## src/rtl/orgate_stim_pkg.sv

```systemverilog
// Shared types and constants for the OR-gate stimulus sequencer.
package orgate_stim_pkg;

   typedef enum logic [1:0] {
      IDLE = 2'd0,
      RUN  = 2'd1,
      DONE = 2'd2
   } state_e;

   localparam logic [1:0] MODE_BIN  = 2'b00;
   localparam logic [1:0] MODE_GRAY = 2'b01;
   localparam logic [1:0] MODE_WALK = 2'b10;

   localparam logic [3:0] LAST_16   = 4'd15;
   localparam logic [3:0] LAST_WALK = 4'd3;

   // Final pattern index for a mode; reserved mode 11 runs the full 16 like binary.
   function automatic logic [3:0] last_index(input logic [1:0] mode);
      logic [3:0] last;
      case (mode)
         MODE_WALK: last = LAST_WALK;
         default:   last = LAST_16;
      endcase
      return last;
   endfunction

endpackage

```

## src/rtl/orgate_stim_gen_pattern_map.sv

```systemverilog
// Combinational mapping from (mode, index) to the 4-bit stimulus pattern.
module stim_pattern_map
   import orgate_stim_pkg::*;
(
   input  logic [1:0] mode_i,
   input  logic [3:0] index_i,
   output logic [3:0] pattern_o
);

   // Pattern selection; walking-one only ever sees indices 0..3.
   always_comb begin
      pattern_o = 4'd0;
      case (mode_i)
         MODE_BIN:  pattern_o = index_i;
         MODE_GRAY: pattern_o = index_i ^ (index_i >> 1);
         MODE_WALK: pattern_o = 4'b0001 << index_i[1:0];
         default:   pattern_o = index_i;
      endcase
   end

endmodule

```

## src/rtl/orgate_stim_gen.sv

```systemverilog
// Stimulus sequencer driving the a..d inputs of the 4-input OR-gate stage.
// All outputs are registered from the next-state values, so a start sampled
// at edge N shows pattern 0 with valid high in the very next cycle.
module orgate_stim_gen
   import orgate_stim_pkg::*;
#(
   parameter int HOLD_W = 8
) (
   input  logic              clk,
   input  logic              rst,
   input  logic              start,
   input  logic              abort,
   input  logic [1:0]        mode,
   input  logic [HOLD_W-1:0] hold,
   output logic              a,
   output logic              b,
   output logic              c,
   output logic              d,
   output logic              valid,
   output logic              busy,
   output logic              done
);

   state_e            state_q, state_d;
   logic [3:0]        index_q, index_d;
   logic [HOLD_W-1:0] cnt_q, cnt_d;
   logic [HOLD_W-1:0] hold_q, hold_d;
   logic [1:0]        mode_q, mode_d;
   logic [3:0]        pat_q;
   logic              valid_q, busy_q, done_q;
   logic [3:0]        pat_s;

   // Next-state logic: sequencing, hold countdown and parameter latching.
   always_comb begin
      state_d = state_q;
      index_d = index_q;
      cnt_d   = cnt_q;
      hold_d  = hold_q;
      mode_d  = mode_q;
      case (state_q)
         IDLE: begin
            if (start && !abort) begin
               state_d = RUN;
               index_d = 4'd0;
               cnt_d   = hold;
               hold_d  = hold;
               mode_d  = mode;
            end else begin
               state_d = IDLE;
            end
         end
         RUN: begin
            if (abort) begin
               state_d = IDLE;
            end else if (cnt_q == {HOLD_W{1'b0}}) begin
               // Compare before incrementing so the index can never wrap.
               if (index_q == last_index(mode_q)) begin
                  state_d = DONE;
               end else begin
                  index_d = index_q + 4'd1;
                  cnt_d   = hold_q;
               end
            end else begin
               cnt_d = cnt_q - HOLD_W'(1'b1);
            end
         end
         DONE: begin
            state_d = IDLE;
         end
         default: begin
            state_d = IDLE;
         end
      endcase
   end

   // Pattern for the values the sequencer will hold after this edge.
   stim_pattern_map u_map (
      .mode_i    (mode_d),
      .index_i   (index_d),
      .pattern_o (pat_s)
   );

   // State, counters and registered outputs with synchronous reset.
   always_ff @(posedge clk) begin
      if (rst) begin
         state_q <= IDLE;
         index_q <= 4'd0;
         cnt_q   <= {HOLD_W{1'b0}};
         hold_q  <= {HOLD_W{1'b0}};
         mode_q  <= 2'b00;
         pat_q   <= 4'd0;
         valid_q <= 1'b0;
         busy_q  <= 1'b0;
         done_q  <= 1'b0;
      end else begin
         state_q <= state_d;
         index_q <= index_d;
         cnt_q   <= cnt_d;
         hold_q  <= hold_d;
         mode_q  <= mode_d;
         pat_q   <= (state_d == RUN) ? pat_s : 4'd0;
         valid_q <= (state_d == RUN);
         busy_q  <= (state_d != IDLE);
         done_q  <= (state_d == DONE);
      end
   end

   assign a     = pat_q[0];
   assign b     = pat_q[1];
   assign c     = pat_q[2];
   assign d     = pat_q[3];
   assign valid = valid_q;
   assign busy  = busy_q;
   assign done  = done_q;

endmodule

```

## config.mk

```make
export PLATFORM = ihp-sg13g2
export DESIGN_NAME = orgate_stim_gen
export DESIGN_NICKNAME = d
export VERILOG_FILES = /design/src/rtl/orgate_stim_pkg.sv /design/src/rtl/orgate_stim_gen_pattern_map.sv /design/src/rtl/orgate_stim_gen.sv
export SDC_FILE = /design/constraint.sdc
export NUM_CORES = 1
export LEC_CHECK = 0
export ABC_AREA = 1
export BUFFER_PORTS_ARGS = -buffer_cell sg13g2_buf_2
export CAP_MARGIN = 20
export CORE_MARGIN = 22
export CORE_UTILIZATION = 30
export CTS_CLUSTER_DIAMETER = 200
export CTS_CLUSTER_SIZE = 6
export DETAILED_ROUTE_END_ITERATION = 7
export SLEW_MARGIN = 25
export SYNTH_ARGS = -nofsm -noshare
export SYNTH_HDL_FRONTEND = slang
export SYNTH_SLANG_ARGS = --single-unit
```

## constraint.sdc

```tcl
create_clock -name clk -period 2.49 [get_ports clk]
set_input_delay 0.3735 -clock clk [delete_from_list [all_inputs] [get_ports clk]]
set_output_delay 0.3735 -clock clk [all_outputs]
set_load 0.05 [all_outputs]
```

## Yosys cells after proc, flatten, opt, wreduce, memory -nomap -nowiden

Cells that the tools add are included.

| word-level totals | value |
|---|---|
| flip-flop bits (word level) | 31 |
| bits of input ports | 14 |
| output and inout port bits | 7 |
| logic and storage cells | 55 |

| cells by class | value |
|---|---|
| add/subtract/negate cells | 2 |
| equal/unequal tests | 10 |
| shift-type cells | 1 |
| muxes and demuxes | 22 |
| bitwise operators | 2 |
| reduce and logical (&&, ||, !) cells | 9 |

Operator list:

| operator | count |
|---|---|
| 4-bit 2-to-1 mux | 8 |
| 8-bit 2-to-1 mux | 4 |
| 4-bit case mux with 2 select lines | 2 |
| 8-bit case mux with 2 select lines | 1 |
| 2-bit 2-to-1 mux | 5 |
| 8-bit logical NOT | 1 |
| 8-bit by 1-bit subtractor with 8-bit output (second input constant) | 1 |
| 2-bit by 1-bit equality test with 1-bit output (second input constant) | 3 |
| 2-bit equality test (second input constant) | 3 |
| 4-bit by 1-bit adder with 4-bit output (second input constant) | 1 |
| 4-bit equality test | 1 |
| 2-bit inequality test (second input constant) | 2 |
| 2-bit case mux with 2 select lines | 1 |
| 4-bit AND reduction | 1 |
| 2-bit nonzero test | 2 |
| 1-bit by 2-bit left shift with 4-bit output (first input constant) | 1 |
| 4-bit by 3-bit XOR with 4-bit output | 1 |
| 3-bit inequality test (second input constant) | 1 |
| 2-bit logical NOT | 1 |
| 2-bit AND reduction | 1 |
| 2-bit OR reduction | 1 |
| 1-bit logical AND | 1 |
| 1-bit logical NOT | 1 |
| 1-bit 2-to-1 mux | 1 |
| 1-bit NOT | 1 |

## Longest topological paths before layout

Gate-level depths: netlist (run 1).

| depth | value |
|---|---|
| word-level depth | 13 |
| gate-level depth with buffers | 15 |
| gate-level depth less buffers | 15 |

## Modules after synthesis

Synthesis (run 1) repeated with hierarchy kept, for this count alone.

| second synthesis, totals | value |
|---|---|
| cells, all modules | 232 |
| area total of the unflattened synthesis | 3,142.5 um^2 |

Modules (own cells, without submodules):

| module | instances | cells each | area an instance (um^2) | seq. area each (um^2) |
|---|---|---|---|---|
| orgate_stim_gen | 1 | 203 | 2,892.1 | 1,420.7 |
| stim_pattern_map | 1 | 29 | 250.4 | 0.0 |

## Worst setup path before layout (run 1)

OpenSTA, ideal clock, no wires.

| timing | value |
|---|---|
| path type | register -> register |
| start | reg cnt_q[1] |
| end | reg pat_q[0] |
| library setup time | 0.119 ns |
| arrival time | 1.341 ns |
| data required time | 2.371 ns |
| slack | 1.029 ns |
| cell stages (with the launch flop) | 13 |
| path buffers | 0 |
| clock period less this slack | 1.461 ns |
| path through | dfrbpq_1 -> nor2_2 -> nand4_1 -> nor4_2 -> nand3_1 -> nand2_1 -> nand2_2 -> nand2_2 -> inv_2 -> nand2_2 -> nand2_2 -> nand2_1 -> nor2b_2 |

| between the ends | value |
|---|---|
| longest elaborated chain between the ends | 7 |
| elaborated cells on any way between the ends | 13 |
| those cells by class | eq/ne: 1; shift: 1; mux: 7; bitwise: 2; reduce/logical: 2 |

RTL lines:

| element | line | source |
|---|---|---|
| from (decl) | orgate_stim_gen.sv:26 | `logic [HOLD_W-1:0] cnt_q, cnt_d;` |
| from (signal assigned) | orgate_stim_gen.sv:88 | `cnt_q <= {HOLD_W{1'b0}};` |
| from (signal assigned) | orgate_stim_gen.sv:98 | `cnt_q <= cnt_d;` |
| 8-bit logical NOT * | orgate_stim_gen.sv:55 | `end else if (cnt_q == {HOLD_W{1'b0}}) begin` |
| 2-bit 2-to-1 mux | orgate_stim_gen.sv:55 |  |
| 2-bit 2-to-1 mux | orgate_stim_gen.sv:53 | `if (abort) begin` |
| 2-bit case mux with 2 select lines | orgate_stim_gen.sv:40 | `case (state_q)` |
| 2-bit by 1-bit equality test with 1-bit output | orgate_stim_gen.sv:101 | `pat_q <= (state_d == RUN) ? pat_s : 4'd0;` |
| 1-bit NOT (no line) | n/a |  |
| 2-bit OR reduction (no line) | n/a |  |
| to (signal assigned) | orgate_stim_gen.sv:101 |  |
| to (decl) | orgate_stim_gen.sv:29 | `logic [3:0] pat_q;` |

Every way passes the cells marked *; elsewhere a longest branch is shown, timed or not.
A chain may end at the register's enable or synchronous reset.

## Worst setup path in the final report (run 1)

| timing | value |
|---|---|
| start | reg cnt_q[1] |
| end | reg pat_q[2] |

Same word-level chain as after synthesis.

==> results.md, run 1 <==
- Status: finished clean
- Hold_buf cts: 0
- Sequential power share: about 64%
- Class of the worst hold path: reg2reg
- Clock Latency Late Sink: about 210 ps
- Routed WL: between 5000 and 6000 µm
- Worst-path clk slew: approximately 40 ps
- GP Congestion: around 0.48
- Comb pwr share: 11.3%
- Initial drt markers: 78
- Post-place setup slack: 741 ps
- Final setup vio count: 0
- NumNets Final: around 300
- Area contributors post-synth: dfrbpq_1 47%, nand2_1 8.9%, o21ai_1 6.9%
- Share of layout cells above drive strength 1: 16.3%
- Leading area contributor after synthesis: dfrbpq_1
- DIE AREA: about 0.021 mm²
- Sink Count: 29
- Dpl cells: 271
- CP arrival: around 1900 ps
- CP Max Fanout: 7
- Synthesis-to-layout area growth: 18.0%
- I/O Pins: 21
- Total power: around 1.0 mW
- Hold Path Stages: 2
- Final setup margin: 732 ps
- CTS tree: done
- Complex-gate fraction of the synthesized area: approximately 18%
- Max-Cap Viols: 0
- Fin Setup TNS: 0 ps
- Largest net degree at the start of global routing: 9
- Final cell count without fillers: around 280
- Total GRT Usage: under 10%
- Mean Syn Cell Area: between 10 and 15 µm²
- Fmax: around 570 MHz
- First-pass GRT wire length: ~8400 µm
- Initial antenna violation count: 0
- DP HPWL: between 4000 and 5000 µm
- Max H-tree Level: 3
- Area of the mapped netlist: a little over 0.003 mm²
- Flop-to-flop setup slack: about 730 ps
- PD cells: ~290 mW/mm²
- Reg2reg start: cnt_q[1]
- Leak Pwr: between 400 and 500 nW
- Antenna diodes: 0
- Crit path to: pat_q[2]
- Sequential-to-total area share from yosys stat: a little under half
- Clk network pwr share: 24.3%
- CTS buffer count: 9
- RSZ-0062 raised after global routing: no
- Port Buf Inserts: 20
- R2R Path End: pat_q[2]
- Combinational family with the most area after synthesis: simple AND/OR/NAND/NOR gates
- Vias per cell: approximately 5.3
- Critical Path RT: roughly 2600 ps
- CP Launch Type: flip-flop
- Crit path capture type: flip-flop
- Die height: ~140 µm
- Core Region: 0.00986 mm²
- Number of global-route vias before repair: between 1000 and 1500
- Resized cells post-CTS: 0
- Router iterations before antenna repair: 4
- Routed len/inst: between 15 and 20 µm
- VDD IR-drop max: 2520 µV
- Post-DP Area: roughly 0.0034 mm²
- Final core utilization: 36.3%
- Post-CTS Setup Repair Bufs: 0
- Clock skew after layout: roughly 5 ps
- Top-area cell type share of the netlist area: a little under half
- Clock root buffer master: buf_4
- Final Max Slew Viols: 0
- Hold path start: hold_q[6]
- Worst r2r path cells: 13
- Switching Share: between 10% and 20%
- Post-Syn Instances: 220
- Post-synthesis xor/xnor area fraction: about 1.9%
- Initial core utilization: 30.8%
- Setup crit start: cnt_q[1]
- Num rows: 26
- Tapcells: 0
- Hold slack: a little under 300 ps
- Maximum root-to-sink buffer count: 2
- Period utilisation layout: between 70 and 80%
- Number of different library cells in the post-synthesis netlist: 25
- Critical setup path kind: reg2reg
- Worst slew pin tran: ~330 ps
- # DRC: 0
- Total grt overflow: 0
- Simple-Gate Fraction of Synth Area: 26.3%
- Final hold violation count: 0
- Internal: between 0.8 and 0.9 mW
- Final min period: between 1500 and 2000 ps
- Die Wd: roughly 140 µm
- Mux share of post-synthesis cell area: 0%
- Synth warnings: 1
- Cell area after layout: between 0.003 and 0.004 mm²
- Vias: 1505
- Number of synthesized register bits: 29
- Max-fanout violation count: 0
- Final ANT Viol Nets: 0
- Relative slew slack: around 87%
- Net Sw Power: ~0.2 mW
-- worst min path at each step --
stage | end | slack, ps
2_1_floorplan | hold_q[6] | 270
3_3_place_gp | hold_q[6] | 280
3_5_place_dp | hold_q[6] | 280
5_1_grt | hold_q[5] | 300
4_1_cts | hold_q[6] | 290
6_report | hold_q[6] | 290
-- cell families (layout without fill, tap and decap cells) --
kind of cell,after synthesis,count (layout)
AND/OR/NAND/NOR,95,95
AO/OA/AOI/OAI,56,56
buffers and inverters,35,70
flip-flops,29,29
XOR/XNOR,4,4
other,1,29
-- power by group through the flow --
stage / clock network [mW] / registers [mW] / logic, mW
detailed placement: 0 / 0.675 / 0.116
CTS: 0.260 / 0.669 / 0.117
global route: 0.279 / 0.670 / 0.131
finish: 0.252 / 0.669 / 0.117
global placement: 0 / 0.675 / 0.115
floorplan: 0 / 0.677 / 0.0817
-- Yosys cell counts, drive strengths merged --
library cell	n
a21oi	24
a22oi	9
buf	6
dfrbpq	29
inv	29
nand2	43
nand2b	3
nand3	8
nand3b	1
nand4	2
nor2	28
nor2b	4
nor3	5
nor4	1
o21ai	23
tiehi	1
xnor2	3
xor2	1
-- per-layer routing --
| metal | part of all wire (%) | GRT usage [%] | up-vias | routed length [µm] |
|---|---|---|---|---|
| Metal1 | - | - | 835 | - |
| Metal5 | 0.15 | 0 | - | 8 |
| Metal2 | 57 | 9.48 | 644 | 2990 |
| Metal4 | 1.8 | 0.0440 | 4 | 96 |
| Metal3 | 41 | 5.08 | 22 | 2130 |
-- cell usage in the layout, fill, tap and decap left out, types with 2 or more instances in the layout --
| cell | netlist | final |
|---|---|---|
| a21oi_1 | 22 | 22 |
| nand3_1 | 8 | 8 |
| nor2b_1 | 3 | 3 |
| nand2_1 | 37 | 37 |
| nor3_1 | 4 | 4 |
| inv_1 | 26 | 29 |
| nand2_2 | 6 | 6 |
| buf_4 | 1 | 9 |
| buf_2 | 0 | 20 |
| o21ai_1 | 23 | 23 |
| inv_2 | 3 | 3 |
| tiehi | 1 | 29 |
| xnor2_1 | 3 | 3 |
| nand4_1 | 2 | 2 |
| nor2_2 | 3 | 3 |
| nand2b_1 | 3 | 3 |
| nor2_1 | 25 | 25 |
| a22oi_1 | 9 | 9 |
| buf_1 | 5 | 9 |
| a21oi_2 | 2 | 2 |
| dfrbpq_1 | 29 | 29 |
-- final cells by class --
type	instances	area, µm²
fillers	662	6280
flip-flops and latches	29	1420
multi-input cells	155	1390
repair buffers	29	247
tie cells	29	210
inverters	29	163
clock buffers	9	131
clock inverters	3	16.3
-- flip-flops by register name, summed over array words and instances (netlist names) --
name,count
cnt_q,8
hold_q,8
index_q,4
pat_q,4
mode_q,2
state_q,2
busy,1
-- critical path, stage by stage (launching register included) --
cell and delay [ps]:
dfrbpq_1 210, nor2_2 100, nand4_1 300, nor3_2 250, nand2_2 100, nor2_2 90
nand2_1 90, nand2b_1 70, nand2_2 110, nor2_1 110, nand2_1 70, nand2_1 50
nor2b_1 30, nor2b_1 50
No activity file was read; power rests on OpenSTA's default activity.
==> run 2, diff against run 1 <==
ABC_AREA = 0   (was 1)
clock period = 1.7 ns   (was 2.49 ns; I/O delays follow)
==> run 2 against run 1 <==
Effect of this change:
- critical endpoint is now pat_q[1]
- die area is 0.96% lower
- sequential share of layout area is 0.20 points higher
- combinational power is 28% higher
- clock power is 45% higher
- power is 43% higher
- via count is 3.3% lower
- count of clock-buffer cells in the layout stayed put
- critical path depth is 6 lower
- worst setup slack worse by 620 ps
- area after synthesis is 1.4% lower
- core utilization is 0.16 points higher
==> results.md, run 2 <==
- Routed WL: 5310 µm (+1.7%)
- RSZ-0062 raised after global routing: no
- Total GRT Usage: 3.80% (+0.29 points)
- Final Max Slew Viols: 0 (unchanged)
- Sequential power share: 65.2% (+0.8 points)
- PD cells: 416 mW/mm² (+43%)
- Router iterations before antenna repair: 4 (unchanged)
- Port Buf Inserts: 20 (unchanged)
- Status: finished clean
- Metal3 routed WL: 2340 µm (+10%)
- Synthesis-to-layout area growth: 19.1%
- Initial core utilization: 30.6% (-0.13 points)
- CP Max Fanout: 7 (unchanged)
- Commonest non-fill, non-tap cells in the layout: 31 x nand2_1, 29 x dfrbpq_1, 29 x tiehi
- Comb pwr share: 10.1% (-1.2 points)
- Synth warnings: 1 (unchanged)
- VDD IR-drop max: 4470 µV (+78%)
- Share of layout cells above drive strength 1: 13.9% (-2.3 points)
- Sequential-to-total area share from yosys stat: 47.5% (+0.65 points)
- Die Wd: 144 µm (-0.48%)
- Max H-tree Level: 3 (unchanged)
- Hold Path Stages: 2 (unchanged)
- Fin Setup TNS: 0 ps (unchanged)
- R2R Path End: pat_q[1]
- Internal: 1.21 mW (+45%)
- NumNets Final: 279 (-5.7%)
- CP max stage delay: 290 ps (about the same)
- Top sig layer: Metal4
- Post-Syn Instances: 197 (-10%)
- Final hold violation count: 0 (unchanged)
- Critical Path RT: 1800 ps (-780 ps)
- Initial drt markers: 60 (-23%)
- Final setup vio count: 0 (unchanged)
- GP Congestion: 0.461 (-3.8%)
- Final min period: 1590 ps (-171 ps)
- Routed wl Metal4: 119 µm (+24%)
- Largest net degree at the start of global routing: 9 (unchanged)
- Number of synthesized register bits: 29 (unchanged)
- Class of the worst hold path: in2reg
- First-pass GRT wire length: 8360 µm (about the same)
- Tapcells: 0 (unchanged)
- Sink Count: 29 (unchanged)
- Net Sw Power: 0.267 mW (+31%)
- Area contributors post-synth: dfrbpq_1 48%, a21oi_1 7.9%, nand2_1 7.5%
- DIE AREA: 0.0207 mm² (-0.96%)
- # DRC: 0 (unchanged)
- Max-Cap Viols: 0 (unchanged)
- Critical setup path kind: reg2reg
- Ys flop type: dfrbpq_1
- Worst slew pin tran: 268 ps (-66.6 ps)
- Final core utilization: 36.5% (+0.16 points)
- Clk network pwr share: 24.6% (+0.3 points)
- CTS buffer count: 9 (unchanged)
- Switching Share: 18.1% (-1.6 points)
- Leak Pwr: 396 nW (-1.2%)
- Number of global-route vias before repair: 1419 (-4.2%)
- Regs by FF count: cnt_q: 8 flops, hold_q: 8 flops
- CP Launch Type: flip-flop
- CP arrival: 1690 ps (-160 ps)
- Core Region: 0.00977 mm² (-0.96%)
- I/O Pins: 21 (unchanged)
- CP max-delay cell: or4_2
- Commonest non-fill, non-tap cell in the layout: nand2_1
- Wl on Metal2: 2850 µm (-4.6%)
- Area of the mapped netlist: 0.00299 mm² (-1.4%)
- Hold path start: rst
- Clock root buffer master: buf_4
- CTS tree: done
- Total grt overflow: 0 (unchanged)
- Reg2reg start: cnt_q[1]
- Clock Latency Late Sink: 220 ps (about the same)
- Top-area cell type share of the netlist area: 47.5% (+0.65 points)
- Initial antenna violation count: 0 (unchanged)
- Leading area contributor after synthesis: dfrbpq_1
- Maximum root-to-sink buffer count: 2 (unchanged)
- Crit-path cells: or4_2, nor4_2, and3_1, mux2_2, xor2_1, a221oi_1, nor2_1
- Worst-path clk slew: 40 ps (about the same)
- Worst r2r path cells: 7 (-6)
- Clock skew after layout: 3.74 ps (-1.20 ps)
- Num rows: 26 (unchanged)
- Mean Syn Cell Area: 15.2 µm² (+10%)
- Period utilisation layout: 93.4% (+23 points)
- Max-fanout violation count: 0 (unchanged)
- DP HPWL: 4120 µm (+0.39%)
- Relative slew slack: 89.3% (+2.7 points)
- Die height: 144 µm (-0.48%)
- Post-synth top cells: 31 x nand2_1, 29 x dfrbpq_1, 26 x a21oi_1
- Number of different library cells in the post-synthesis netlist: 32 (+28%)
- Final ANT Viol Nets: 0 (unchanged)
- Worst Hold Endpoint: mode_q[0]
- Routed len/inst: 20.0 µm (+8.2%)
- Most frequent cell after synthesis: nand2_1
- Antenna diodes: 0 (unchanged)
- Crit path capture type: flip-flop
- Fmax: 630 MHz (+11%)
- Vias: 1455 (-3.3%)
- Vias per cell: 5.47 (+2.9%)
- Flop-to-flop setup slack: 110 ps (-620 ps)
==> run 2: through the flow <==
step / total power [mW] / hold slack [ps] / area [µm²] / setup WS, ps / cells
floorplan: 1.09 / 275 / 3190 / 255 / 225
global placement: 1.12 / 288 / 3410 / 157 / 254
detailed placement: 1.13 / 294 / 3410 / 135 / 254
CTS: 1.50 / 178 / 3560 / 109 / 266
global route: 1.55 / 164 / 3560 / 11.1 / 266
finish: 1.48 / 186 / 3560 / 113 / 266
==> run 2: cell families after synthesis <==
logic type	synth area share (%)
simple gates	28.3
compound gates	14.9
flops	47.5
buf+inv	5.04
mux	2.55
xor+xnor	1.46
other cells	0.243
==> run 2: layer usage <==
| layer | global-route usage (%) | vias to the layer above |
|---|---|---|
| Metal1 | - | 803 |
| Metal2 | 10.3 | 635 |
| Metal3 | 5.57 | 17 |
| Metal4 | 0 | 0 |
| Metal5 | 0 | - |
==> run 2: area by class of cell <==
cell class | instances | area, µm²
clock buffer | 9 | 131
clock inverter | 3 | 16.3
fill | 650 | 6210
inverter | 8 | 43.5
multi-input combinational | 149 | 1410
sequential | 29 | 1420
tie | 29 | 210
timing repair buffer | 39 | 327
==> run 2: worst max path at each step <==
| stage | to | startpoint | depth (start not counted) |
|---|---|---|---|
| global placement | pat_q[1] | cnt_q[1] | 7 |
| CTS | pat_q[1] | cnt_q[1] | 7 |
| finish | pat_q[1] | cnt_q[1] | 7 |
| global route | pat_q[1] | cnt_q[1] | 7 |
| floorplan | pat_q[1] | cnt_q[1] | 7 |
| detailed placement | pat_q[1] | cnt_q[1] | 7 |
==> run 2: power by group through the flow <==
stage               logic (mW)  registers, mW  clock network [mW]
floorplan                0.115          0.977                   0
global route             0.169          0.967               0.413
finish                   0.150          0.966               0.365
CTS                      0.151          0.966               0.381
global placement         0.148          0.975                   0
detailed placement       0.150          0.976                   0
==> run 2: repair_timing <==
action | CTS | global route
setup buffers | 0 | 0
setup endpoints to repair | 0 | 1
hold buffers | 0 | 0
resized for setup | 0 | 0
==> run 2: worst max-delay path: cells and delay by family, from the launching register on <==
kind	cells	cell delay [ps]
AOI/OAI and AO/OA	1	160
xor gates and xnor gates	1	120
DFF	1	210
muxes	1	230
and+or+nand+nor	4	760
==> run 3, diff against run 2 <==
ABC_AREA = 1   (was 0)
CORE_UTILIZATION = 55   (was 30)
PLACE_DENSITY = 0.78   (was not set)
==> run 3 against run 2 <==
Effect of this change:
- count of clock-buffer cells in the layout did not move
- sequential share of layout area decreased by 0.38 points
- cell area grew 0.97%
- core utilization is 31 points higher
- final cell count increased by 7.1%
- largest power group unchanged
- worst setup slack improved by 96 ps
==> results.md, run 3 (synthesis results as in run 1) <==
- Largest delay share family, worst path: simple AND/OR/NAND/NOR gates
- Number of global-route vias before repair: 1510 (+6.4%)
- Crit path capture type: flip-flop
- Total grt overflow: 0 (unchanged)
- Largest net degree at the start of global routing: 9 (unchanged)
- First-pass GRT wire length: 8290 µm (-0.78%)
- Final setup vio count: 0 (unchanged)
- Fin Setup TNS: 0 ps (unchanged)
- Worst-path clk slew: 40 ps (about the same)
- Sink Count: 29 (unchanged)
- Cell area after layout: 0.00359 mm² (+0.97%)
- Port Buf Inserts: 20 (unchanged)
- Post-place setup slack: 104 ps (-30.3 ps)
- PD cells: 423 mW/mm² (+1.8%)
- Relative slew slack: 92.2% (+2.8 points)
- # DRC: 0 (unchanged)
- CP max stage delay: 210 ps (-80 ps)
- Top sig layer: Metal4
- Class of the worst hold path: in2reg
- Routed WL: 5240 µm (-1.4%)
- CP max-delay cell: dfrbpq_1
- Final ANT Viol Nets: 0 (unchanged)
- Max-Cap Viols: 0 (unchanged)
- Final hold violation count: 0 (unchanged)
- Initial core utilization: 57.1% (+26 points)
- RSZ-0062 raised after global routing: no
- Worst slew pin tran: 197 ps (-71.0 ps)
- Metal3 routed WL: 2380 µm (+1.6%)
- DIE AREA: 0.0140 mm² (-32%)
- Total GRT Usage: 5.49% (+1.7 points)
- Critical Path RT: 1800 ps (about the same)
- Fillers: 284 (-56%)
- Die Wd: 118 µm (-18%)
- VDD IR-drop max: 3240 µV (-28%)
- Clock root buffer master: buf_4
- Synthesis-to-layout area growth: 18.6%
- CP Launch Type: flip-flop
- DP HPWL: 4070 µm (-1.1%)
- Vias: 1499 (+3.0%)
- Wl on Metal2: 2750 µm (-3.4%)
- CP Buf/Inv Count: 0 (unchanged)
- NumNets Final: 298 (+6.8%)
- Antenna diodes: 0 (unchanged)
- I/O Pins: 21 (unchanged)
- Share of layout cells above drive strength 1: 16.5% (+2.6 points)
- Final setup margin: 209 ps (+96.1 ps)
- Crit-path cells: nor2_2, nand4_1, nor3_2, nand2_2, nor2_2, nand2_1, nand2b_1, nand2_2, nor2_1, nand2_1, nand2_1, nor2b_1, nor2b_1
- Clock skew after layout: 5.47 ps (+1.73 ps)
- Status: finished clean
- Commonest non-fill, non-tap cells in the layout: 37 x nand2_1, 29 x inv_1, 29 x dfrbpq_1, 29 x tiehi, 25 x nor2_1
- CP arrival: 1590 ps (-100 ps)
- Maximum root-to-sink buffer count: 2 (unchanged)
- CTS tree: done
- Commonest non-fill, non-tap cell in the layout: nand2_1
- Die height: 118 µm (-18%)
- Num rows: 19 (-27%)
- Routed len/inst: 18.4 µm (-8.0%)
- Regs by FF count: cnt_q: 8 flops, hold_q: 8 flops
- Clock Latency Late Sink: 220 ps (about the same)
- GP Congestion: 0.507 (+9.9%)
- Router iterations before antenna repair: 4 (unchanged)
- Tapcells: 0 (unchanged)
- Post-CTS Setup Repair Bufs: 0 (unchanged)
- Core Region: 0.00531 mm² (-46%)
- Max-fanout violation count: 0 (unchanged)
- Routed wl Metal4: 106 µm (-11%)
- CTS buffer count: 9 (unchanged)
- Final Max Slew Viols: 0 (unchanged)
- Max H-tree Level: 3 (unchanged)
- Fmax: 671 MHz (+6.4%)
- Hold_buf cts: 0 (unchanged)
- Resized cells post-CTS: 0 (unchanged)
- Period utilisation layout: 87.7% (-5.7 points)
- Initial drt markers: 52 (-13%)
- Initial antenna violation count: 0 (unchanged)
- Most frequent CP cell: nand2_1
- Post-DP Area: 0.00345 mm² (+1.0%)
- CP Max Fanout: 7 (unchanged)
- Vias per cell: 5.26 (-3.8%)
- Critical setup path kind: reg2reg
- Final min period: 1490 ps (-96.1 ps)
- Leak Pwr: 120 nW (-70%)
run 3: metrics by stage:
stage	hold slack (ps)	std cells	utilization [%]	total power, mW
finish	198	285	67.7	1.52
CTS	192	285	67.7	1.53
floorplan	267	248	-	1.11
detailed placement	285	273	64.9	1.16
global placement	280	273	64.9	1.16
global route	199	285	67.7	1.58
run 3: where the power goes:
group	internal, mW	switching [mW]
Clock	0.198	0.169
Sequential	0.965	0.0143
Combinational	0.0598	0.115
run 3: worst paths after layout:
path	from	slack, ps	end	cells after the start
worst max-delay path	cnt_q[0]	210	pat_q[2]	13
worst min-delay path	rst	200	cnt_q[6]	2
worst max register to register	cnt_q[0]	210	pat_q[2]	13
worst min register to register	hold_q[4]	290	hold_q[4]	2
run 3: area by class of cell:
cell class              count  area (µm²)  area share (%)
flip-flops and latches     29        1420            39.5
multi-input cells         155        1390            38.7
repair buffers             31         263            7.32
tie cells                  29         210            5.86
inverters                  29         163            4.54
clock buffers               9         131            3.63
clock inverters             3        16.3           0.454
run 3: per-layer routing:
metal / global-route usage (%) / up-vias
Metal1: - / 841
Metal4: 0 / 0
Metal3: 8.67 / 22
Metal2: 13.9 / 636
Metal5: 0 / -
